<file path="config.mk">
export PLATFORM = ihp-sg13g2
export DESIGN_NAME = exe_stage_unit
export DESIGN_NICKNAME = d
export VERILOG_FILES = /design/src/rtl/exe_defs_pkg.sv /design/src/rtl/val2_generator.sv /design/src/rtl/exe_stage_unit.sv
export SDC_FILE = /design/constraint.sdc
export NUM_CORES = 1
export LEC_CHECK = 0
export BUFFER_PORTS_ARGS = -buffer_cell sg13g2_buf_1
export CORE_MARGIN = 30
export CORE_UTILIZATION = 45
export DETAILED_ROUTE_END_ITERATION = 6
export PLACE_DENSITY = 0.75
export SLEW_MARGIN = 30
export SYNTH_ARGS = -nofsm -noshare
export SYNTH_HDL_FRONTEND = slang
export SYNTH_SLANG_ARGS = --single-unit
</file>
<file path="constraint.sdc">
create_clock -name clk -period 8.9 [get_ports clk]
set_clock_uncertainty 0.15 [all_clocks]
set_input_delay 1.78 -clock clk [delete_from_list [all_inputs] [get_ports clk]]
set_output_delay 1.78 -clock clk [all_outputs]
set_load 0.005 [all_outputs]
</file>
<file path="src/rtl/exe_defs_pkg.sv">
// exe_defs_pkg: shared ALU op codes, shift types and NZCV bit indices for the execute stage
package exe_defs_pkg;
  localparam logic [3:0] CMD_MOV = 4'b0001;
  localparam logic [3:0] CMD_MVN = 4'b1001;
  localparam logic [3:0] CMD_ADD = 4'b0010;
  localparam logic [3:0] CMD_ADC = 4'b0011;
  localparam logic [3:0] CMD_SUB = 4'b0100;
  localparam logic [3:0] CMD_SBC = 4'b0101;
  localparam logic [3:0] CMD_AND = 4'b0110;
  localparam logic [3:0] CMD_ORR = 4'b0111;
  localparam logic [3:0] CMD_EOR = 4'b1000;
  localparam logic [1:0] SH_LSL = 2'b00;
  localparam logic [1:0] SH_LSR = 2'b01;
  localparam logic [1:0] SH_ASR = 2'b10;
  localparam logic [1:0] SH_ROR = 2'b11;
  localparam int FLAG_N = 3;
  localparam int FLAG_Z = 2;
  localparam int FLAG_C = 1;
  localparam int FLAG_V = 0;
endpackage

</file>
<file path="src/rtl/val2_generator.sv">
// val2_generator: combinational ARM shifter operand (rotated immediate, memory offset or shifted Rm)
module val2_generator
  import exe_defs_pkg::*;
(
  input  logic        imm,
  input  logic        mem,
  input  logic [31:0] rm,
  input  logic [11:0] shift_operand,
  output logic [31:0] val2
);
  logic [31:0] imm32;
  logic [63:0] imm_rot;
  logic [63:0] rm_rot;
  logic [31:0] asr;
  logic [31:0] shifted;
  logic [4:0]  sh;
  logic [1:0]  ty;
  always_comb begin
    imm32   = {24'b0, shift_operand[7:0]};
    imm_rot = {imm32, imm32} >> {shift_operand[11:8], 1'b0};
    sh      = shift_operand[11:7];
    ty      = shift_operand[6:5];
    rm_rot  = {rm, rm} >> sh;
    // kept in its own statement so the ternary below cannot strip the signedness
    asr     = $unsigned($signed(rm) >>> sh);
    shifted = ty == SH_LSL ? rm << sh :
              ty == SH_LSR ? rm >> sh :
              ty == SH_ASR ? asr : rm_rot[31:0];
    val2    = imm ? imm_rot[31:0] : mem ? {20'b0, shift_operand} : shifted;
  end
endmodule

</file>
<file path="src/rtl/exe_stage_unit.sv">
// exe_stage_unit: execute stage with forwarding, Val2, ALU, NZCV register and EXE/MEM register
module exe_stage_unit
  import exe_defs_pkg::*;
#(
  parameter int WIDTH    = 32,
  parameter int REG_ADDR = 4
) (
  input  logic                clk,
  input  logic                rst,
  input  logic                freeze,
  input  logic                wb_en_in,
  input  logic                mem_r_en_in,
  input  logic                mem_w_en_in,
  input  logic [3:0]          exe_cmd,
  input  logic                s_in,
  input  logic                b_in,
  input  logic                imm,
  input  logic [WIDTH-1:0]    pc_in,
  input  logic [WIDTH-1:0]    val_rn,
  input  logic [WIDTH-1:0]    val_rm,
  input  logic [11:0]         shift_operand,
  input  logic [23:0]         signed_imm_24,
  input  logic [REG_ADDR-1:0] dest_in,
  input  logic [1:0]          sel_src1,
  input  logic [1:0]          sel_src2,
  input  logic [WIDTH-1:0]    fwd_mem_val,
  input  logic [WIDTH-1:0]    fwd_wb_val,
  output logic                wb_en_out,
  output logic                mem_r_en_out,
  output logic                mem_w_en_out,
  output logic [REG_ADDR-1:0] dest_out,
  output logic [WIDTH-1:0]    alu_res_out,
  output logic [WIDTH-1:0]    val_rm_out,
  output logic [3:0]          status_out,
  output logic                branch_taken,
  output logic [WIDTH-1:0]    branch_addr
);
  logic [WIDTH-1:0] op1, rm_f, val2, b_op, res;
  logic [WIDTH:0]   sum;
  logic             cin, is_sub, is_arith, v;
  logic [3:0]       nzcv;
  val2_generator u_val2 (
    .imm(imm),
    .mem(mem_r_en_in | mem_w_en_in),
    .rm(rm_f),
    .shift_operand(shift_operand),
    .val2(val2)
  );
  // subtraction is op1 + ~val2 + cin, so C reads as "no borrow" and SBC's -!C falls out of cin=C
  always_comb begin
    op1      = sel_src1 == 2'b01 ? fwd_mem_val : sel_src1 == 2'b10 ? fwd_wb_val : val_rn;
    rm_f     = sel_src2 == 2'b01 ? fwd_mem_val : sel_src2 == 2'b10 ? fwd_wb_val : val_rm;
    is_sub   = exe_cmd == CMD_SUB || exe_cmd == CMD_SBC;
    is_arith = is_sub || exe_cmd == CMD_ADD || exe_cmd == CMD_ADC;
    b_op     = is_sub ? ~val2 : val2;
    cin      = exe_cmd == CMD_ADD ? 1'b0 : exe_cmd == CMD_SUB ? 1'b1 : status_out[FLAG_C];
    sum      = {1'b0, op1} + {1'b0, b_op} + {{WIDTH{1'b0}}, cin};
    v        = (op1[WIDTH-1] == b_op[WIDTH-1]) && (sum[WIDTH-1] != op1[WIDTH-1]);
    res      = exe_cmd == CMD_MOV ? val2 :
               exe_cmd == CMD_MVN ? ~val2 :
               is_arith ? sum[WIDTH-1:0] :
               exe_cmd == CMD_AND ? op1 & val2 :
               exe_cmd == CMD_ORR ? op1 | val2 :
               exe_cmd == CMD_EOR ? op1 ^ val2 : '0;
    nzcv     = {res[WIDTH-1], res == '0,
                is_arith ? sum[WIDTH] : status_out[FLAG_C],
                is_arith ? v : status_out[FLAG_V]};
  end
  assign branch_taken = b_in;
  assign branch_addr  = pc_in + {{(WIDTH-26){signed_imm_24[23]}}, signed_imm_24, 2'b00};
  always_ff @(posedge clk or posedge rst) begin
    if (rst) begin
      wb_en_out    <= 1'b0;
      mem_r_en_out <= 1'b0;
      mem_w_en_out <= 1'b0;
      dest_out     <= '0;
      alu_res_out  <= '0;
      val_rm_out   <= '0;
      status_out   <= '0;
    end else if (!freeze) begin
      wb_en_out    <= wb_en_in;
      mem_r_en_out <= mem_r_en_in;
      mem_w_en_out <= mem_w_en_in;
      dest_out     <= dest_in;
      alu_res_out  <= res;
      val_rm_out   <= rm_f;
      if (s_in) status_out <= nzcv;
    end
  end
endmodule
</file>
==> impl_metrics.toml, run 1 <==
[placement]
dp_cells = 2885
hpwl_microns = 99900
place.gp.congestion = 0.719
io_buffers = 318

[finish]
antennaDiodeCount = 0
layout-drive-gt1-share_pct = 1.48
area_growth_pct = 3.26
stdcell_count = 2907
nets = 3121
finalCoreUtilization_pct = 47.2

[worst_setup_path]
r2r_cells = 20
worst-path-max-fanout = 5
r2r_start = "status_out[1]"
ff2ff_setup_slack_ps = 4720
crit_path_end_kind = "primary output"
reg2reg_to = "status_out[2]"
cp-start-kind = "input port"
crit_start = "pc_in[3]"
critPathKind = "input port to primary output"
critPathRequiredTime_ps = 6970
arrival_ps = 5160

[global_route]
grt_pass1_vias = 21100
grt_max_degree = 17
overflow = 0
grt_pass1_wl_microns = 167000
track_usage_pct = 13.1
antenna_found_initial = 0

[clock_network]
cts_sinks = 75
h-tree-depth = 4
cts_buffers = 17
cts_resized = 0
cts_tree = "built"
clock_latency_ps = 310
postCtsSetupBuffers = 0
clk_path_buf_depth = 2
postCtsHoldBufs = 0
cts-root-buf = "buf_8"
clk_pin_slew_ps = 30

[route]
num_vias = 22800
ant_nets = 0
drt-initial-drc-count = 2389
firstDrtPassIters = 5
routedWlPerCell_microns = 40.3
drcViolationCount = 0
drt_wl_total_microns = 117000
vias_per_cell = 7.84

[logic_synthesis]
syn_inst = 2713
syn-num-nets = 2930
yosys_warnings = 1
yosys_register_bits = 75
synth_ff_type = "dfrbpq_1"
yosysSeqAreaShare_pct = 10.7
syn_area_sq_mm = 0.0343
ys_types = 38
avgSynthCellArea_sq_um = 12.6

[flow_run]
drv_cap = 0

[power]
finalPower_uw = 1900
leakage_uw = 2.64
vdd_drop_max_v = 0.000752
pwr_density_cell_mw_per_mm2 = 53.7

[min_path]
worstHoldEndpoint = "alu_res_out[4]"
hold_class = "register to register"
hp-start = "alu_res_out[4]"
min_path_cells = 2

[timing]
fin_crit_ps = 7090
drv_slew = 0
max-slew-margin-rel_pct = 65.3
setup_viol = 0
min_period_over_period_pct = 79.7
finalSetupTns_ps = 0
max_freq_mhz = 141
hold_violations = 0
max_slew.worst_pin.slew_ps = 871
drv_fanout = 1
rsz0062_at_grt = "no"

[floorplanning]
num_tap_cells = 0
ios = 325
die_height_microns = 336
die-area_sq_mm = 0.113
fp.dieW_microns = 336
initial_utilization_pct = 45.7
num_rows = 72
core_area_sq_mm = 0.0750

[outcome]
violations = "max-fanout violations"
status = "complete, but fails checks"
[power by group]
group          internal (uW)  switching [uW]
logic                    383             568
registers                525            21.6
clock network            271             128
total                   1180             718
[how the worst max path moves through the flow]
stage,endpoint,slack [ps],cells after the start
after floorplan,branch_addr[28],2370,22
after global placement,status_out[2],1850,27
after detailed placement,status_out[2],1660,27
after CTS,branch_addr[28],1810,23
after global routing,branch_addr[28],1480,23
final,branch_addr[28],1810,23
[stage by stage]
stage	cell area, sq um	worst slack (ps)	hold slack (ps)
2_1_floorplan	34300	2370	120
3_3_place_gp	34600	1850	131
3_5_place_dp	34600	1660	134
4_1_cts	35400	1810	146
5_1_grt	35400	1480	158
6_report	35400	1810	144
[cell usage in the layout, fill, tap and decap left out, drive strengths merged]
cell type and count:
and2 62, a21o 56, xnor2 119, and3 23
a221oi 71, nand2 246, inv 70, or3 16
nand4 48, nor3 57, or4 17, nor2b 28
a22oi 62, a21oi 191, buf 593, nand3b 14
nor4 18, mux2 273, o21ai 260, nand3 98
xor2 25, dfrbpq 75, and4 16, nand2b 84
mux4 103, or2 60, nor2 222
[area by class of cell]
class	count	area [sq um]
clock inverters	5	27.2
multi-input cells	2169	26400
fillers	4560	39600
clock buffers	17	749
repair buffers	576	4180
flip-flops and latches	75	3670
inverters	65	356
[cells in the mapped netlist, types with 60 or more instances]
cell      count  area share (%)
nand3_1      98             2.6
inv_1        64             1.0
mux4_1      103              11
a21oi_1     184             4.9
or2_1        60             1.6
buf_1       242             5.1
a221oi_1     71             3.0
a22oi_1      62             2.0
nand2_1     242             5.1
nand2b_1     84             2.2
and2_1       62             1.6
o21ai_1     260             6.9
nor2_1      221             4.7
buf_2       101             2.7
xnor2_1     119             5.0
mux2_1      266              14
dfrbpq_1     75              11
[cells by family (layout without fill, tap and decap cells)]
logic type | after synthesis | count (layout) | synth area share (%)
xor gates and xnor gates | 144 | 144 | 6.10
and+or+nand+nor | 1009 | 1009 | 25.9
muxes | 376 | 376 | 25.9
AOI/OAI and AO/OA | 640 | 640 | 19.1
buffers and inverters | 469 | 663 | 12.2
DFF | 75 | 75 | 10.7
[routing by layer]
| metal | part of all wire (%) | wire (microns) | track usage (%) |
|---|---|---|---|
| Metal5 | 2.0 | 2370 | 0.469 |
| Metal4 | 13 | 15400 | 2.64 |
| Metal3 | 45 | 53300 | 21.5 |
| Metal2 | 39 | 46100 | 28.4 |
[flip-flops by register name, summed over array words and instances (netlist names)]
name          cells
alu_res_out      32
val_rm_out       32
dest_out          4
status_out        4
mem_r_en_out      1
mem_w_en_out      1
wb_en_out         1
[critical path, cell delays in order]
cell	delay, ps
buf_1	70
a22oi_1	110
or3_1	130
o21ai_1	70
nand3_1	100
a22oi_1	100
nor4_1	390
a221oi_1	140
nand3b_1	170
a221oi_1	260
o21ai_1	120
nand3_1	100
a221oi_1	60
nor3_1	240
a221oi_1	90
or3_1	190
a21o_1	130
and4_1	100
nor3_1	360
nand2_1	130
o21ai_1	120
xor2_1	120
buf_1	90
(Power assumes the default switching activity.)
==> run 2, diff against run 1 <==
- clock period: 8.9 -> 6.9 ns (I/O delays scaled with it)
==> impl_metrics.toml, run 2 (synthesized netlist as in run 1, its figures left out) <==
[outcome]
status = "complete, but fails checks"
violations = "max-fanout violations"

[flow_run]
drv_cap = 0

[finish]
register_area_sq_mm = 0.00367
multi_input_area_sq_mm = 0.0264
mostFrequentLayoutCell = "buf_1"
top_regs = "alu_res_out: 32 flops, val_rm_out: 32 flops"
nets = 3134
fillers = 4571
layout-drive-gt1-share_pct = 1.78
mostFrequentLayoutCells = "580 x buf_1, 266 x mux2_1, 260 x o21ai_1"
area_growth_pct = 3.60
antennaDiodeCount = 0
finalCoreUtilization_pct = 47.3

[timing]
layout_setup_ws_ps = 421
whs_ps = 140
setup_viol = 0
finalSetupTns_ps = 0
hold_violations = 0
drv_fanout = 1
max_slew.worst_pin.slew_ps = 791
drv_slew = 0
max_freq_mhz = 154
min_period_over_period_pct = 93.9
max-slew-margin-rel_pct = 68.4
rsz0062_at_grt = "no"
fin_crit_ps = 6480

[floorplanning]
num_tap_cells = 0
ios = 325
die_height_microns = 336
core_area_sq_mm = 0.0750
fp.dieW_microns = 336
die-area_sq_mm = 0.113
num_rows = 72
initial_utilization_pct = 45.7

[global_route]
grt_pass1_wl_microns = 167000
grt_max_degree = 17
grt_pass1_vias = 21200
track_usage_pct = 13.0
antenna_found_initial = 0
overflow = 0

[clock_network]
h-tree-depth = 4
cts_buffers = 17
cts_resized = 0
cts_sinks = 75
clock_latency_ps = 310
cts_tree = "built"
cts-root-buf = "buf_8"
clk_pin_slew_ps = 30
clk_path_buf_depth = 2
postCtsSetupBuffers = 0
postCtsHoldBufs = 0

[min_path]
hold_class = "register to register"

[power]
leakage_uw = 2.64
pwr_density_cell_mw_per_mm2 = 69.1
vdd_drop_max_v = 0.00262

[worst_setup_path]
critPathRequiredTime_ps = 6940
arrival_ps = 6520
crit_path_end_kind = "register"
max_stage_delay_ps = 410
cp-start-kind = "input port"
critPathKind = "input port to register"
cpMaxStageDelayCell = "a221oi_1"
worst-path-max-fanout = 8

[route]
ant_nets = 0
drcViolationCount = 0
firstDrtPassIters = 6
vias_per_cell = 7.80
routedWlPerCell_microns = 39.9
drt-initial-drc-count = 2637
num_vias = 22800
drt_wl_total_microns = 116000

[placement]
dp_slack_ps = 356
hpwl_microns = 99500
place.gp.congestion = 0.679
io_buffers = 318
run 2: cell count changes in the layout (fill, tap and decap cells not counted), sizes merged:
| cell | delta |
|---|---|
| buf | +13 |
run 2: area by class of cell:
type	count	share of cell area (%)
sequential	75	10.4
clock inverter	5	0.0767
inverter	65	1.00
multi-input combinational	2169	74.4
clock buffer	17	2.11
timing repair buffer	589	12.1
run 2: final timing paths:
check	from	endpoint	slack, ps	cells past startpoint
min in group asynchronous	rst	val_rm_out[29]	1270	2
min reg2reg	val_rm_out[31]	val_rm_out[31]	140	2
max in group asynchronous	rst	dest_out[3]	4240	6
min	val_rm_out[31]	val_rm_out[31]	140	2
max	sel_src2[0]	status_out[2]	420	25
max reg2reg	status_out[1]	status_out[2]	2720	20
run 2: metrics by stage:
| step | total power [uW] | instance area, sq um | std cells |
|---|---|---|---|
| finish | 2450 | 35500 | 2920 |
| global route | 2580 | 35500 | 2920 |
| CTS | 2430 | 35500 | 2920 |
| detailed placement | 1900 | 34700 | 2898 |
| global placement | 1870 | 34700 | 2898 |
| floorplan | 1580 | 34300 | 2713 |
run 2: power breakdown:
| part | switching (uW) | internal, uW | total, uW |
|---|---|---|---|
| logic | 731 | 496 | 1230 |
| clock network | 168 | 351 | 521 |
| registers | 27.8 | 677 | 705 |
| total | 927 | 1520 | 2450 |
run 2: metal layers:
layer / up-vias / part of all wire [%] / GRT usage [%] / routed length, microns
Metal5: - / 1.6 / 0.279 / 1890
Metal3: 2029 / 46 / 21.9 / 54100
Metal1: 10100 / - / - / -
Metal4: 197 / 14 / 2.52 / 16000
Metal2: 10400 / 38 / 28.1 / 44500
run 2: critical path, delay by kind of cell:
family | cells | cell delay (ps)
and+or+nand+nor | 9 | 1800
muxes | 3 | 700
xor gates and xnor gates | 1 | 120
buffers and inverters | 4 | 760
AOI/OAI and AO/OA | 8 | 1750
==> run 3, diff against run 2 <==
- CAP_MARGIN: default -> 20
- RECOVER_POWER: default -> 50
==> impl_metrics.toml, run 3 (synthesized netlist as in run 1, its figures left out) <==
[power]
pwr_density_cell_mw_per_mm2 = 69.1
finalPower_uw = 2450
leakage_uw = 2.64
vdd_drop_max_v = 0.00262

[global_route]
grt_pass1_vias = 21200
grt_pass1_wl_microns = 167000
grt_max_degree = 17
track_usage_pct = 13.0
overflow = 0
antenna_found_initial = 0

[worst_setup_path]
worst-path-max-fanout = 8
arrival_ps = 6590
critPathKind = "input port to register"
critPathRequiredTime_ps = 6940
cp-start-kind = "input port"
ff2ff_setup_slack_ps = 2720
cpMaxStageDelayCell = "a221oi_1"
crit_path_end_kind = "register"
max_stage_delay_ps = 410

[floorplanning]
fp.dieW_microns = 336
initial_utilization_pct = 45.7
num_rows = 72
ios = 325
core_area_sq_mm = 0.0750
die-area_sq_mm = 0.113
die_height_microns = 336
num_tap_cells = 0

[route]
drt-initial-drc-count = 2636
vias_per_cell = 7.80
top_layer = "Metal5"
dr_wl_metal4_microns = 15800
routedWlPerCell_microns = 39.9
drt_wl_total_microns = 116000
dr_wl_metal3_microns = 54000
drcViolationCount = 0
firstDrtPassIters = 5
ant_nets = 0
metal2_length_microns = 44700
num_vias = 22800

[clock_network]
clock_latency_ps = 310
cts_tree = "built"
postCtsSetupBuffers = 0
cts_buffers = 17
cts_sinks = 75
postCtsHoldBufs = 0
clk_path_buf_depth = 2
clk_pin_slew_ps = 30
cts-root-buf = "buf_8"
cts_resized = 0
h-tree-depth = 4

[finish]
multi_input_area_sq_mm = 0.0264
fillers = 4572
register_area_sq_mm = 0.00367
finalCoreUtilization_pct = 47.3
antennaDiodeCount = 0
mostFrequentLayoutCells = "581 x buf_1, 266 x mux2_1, 260 x o21ai_1"
top_regs = "alu_res_out: 32 flops, val_rm_out: 32 flops"
mostFrequentLayoutCell = "buf_1"
nets = 3134
area_growth_pct = 3.58
layout-drive-gt1-share_pct = 1.75

[timing]
drv_slew = 0
max_freq_mhz = 153
rsz0062_at_grt = "no"
finalSetupTns_ps = 0
hold_violations = 0
max_slew.worst_pin.slew_ps = 803
setup_viol = 0
max-slew-margin-rel_pct = 68.0
drv_fanout = 1
fin_crit_ps = 6550
min_period_over_period_pct = 94.9
whs_ps = 140

[placement]
place.gp.congestion = 0.679
hpwl_microns = 99500
io_buffers = 318

[outcome]
status = "complete, but fails checks"
violations = "max-fanout violations"

[min_path]
hold_class = "register to register"

[flow_run]
drv_cap = 0
## run 3: cell count changes in the layout (fill, tap and decap cells not counted)
cell	previous run	this run
buf_1	580	581
buf_4	1	0
## run 3: worst max-delay path, delay by kind of cell
| kind | cells | cell delay (ps) |
|---|---|---|
| and+or+nand+nor | 9 | 1800 |
| AOI/OAI and AO/OA | 8 | 1750 |
| buffers and inverters | 4 | 830 |
| muxes | 3 | 700 |
| xor gates and xnor gates | 1 | 120 |
## run 3: cell type report
class	instances	area share [%]
clock buffer	17	2.11
clock inverter	5	0.0767
inverter	65	1.00
multi-input combinational	2169	74.4
sequential	75	10.4
timing repair buffer	589	12.1
## run 3: final timing paths
check | startpoint | endpoint | cells after the start
worst max-delay path | sel_src2[0] | status_out[2] | 25
min in group asynchronous | rst | val_rm_out[29] | 2
worst min register to register | val_rm_out[31] | val_rm_out[31] | 2
worst max register to register | status_out[1] | status_out[2] | 20
max in group asynchronous | rst | dest_out[3] | 6
worst min-delay path | val_rm_out[31] | val_rm_out[31] | 2
## run 3: routing by layer
layer	vias to the layer above	track usage [%]
Metal5	-	0.279
Metal1	10100	-
Metal2	10400	28.1
Metal4	190	2.52
Metal3	2026	21.9
## run 3: power by group
group | total (uW) | internal, uW | switching, uW
Clock | 519 | 351 | 167
Sequential | 705 | 677 | 27.8
Combinational | 1230 | 496 | 731
## run 3: through the flow
stage	setup WS, ps	instances	cell area, sq um
2_1_floorplan	1170	2713	34300
4_1_cts	568	2920	35500
6_report	353	2920	35500
5_1_grt	137	2920	35500
3_5_place_dp	356	2898	34700
3_3_place_gp	457	2898	34700
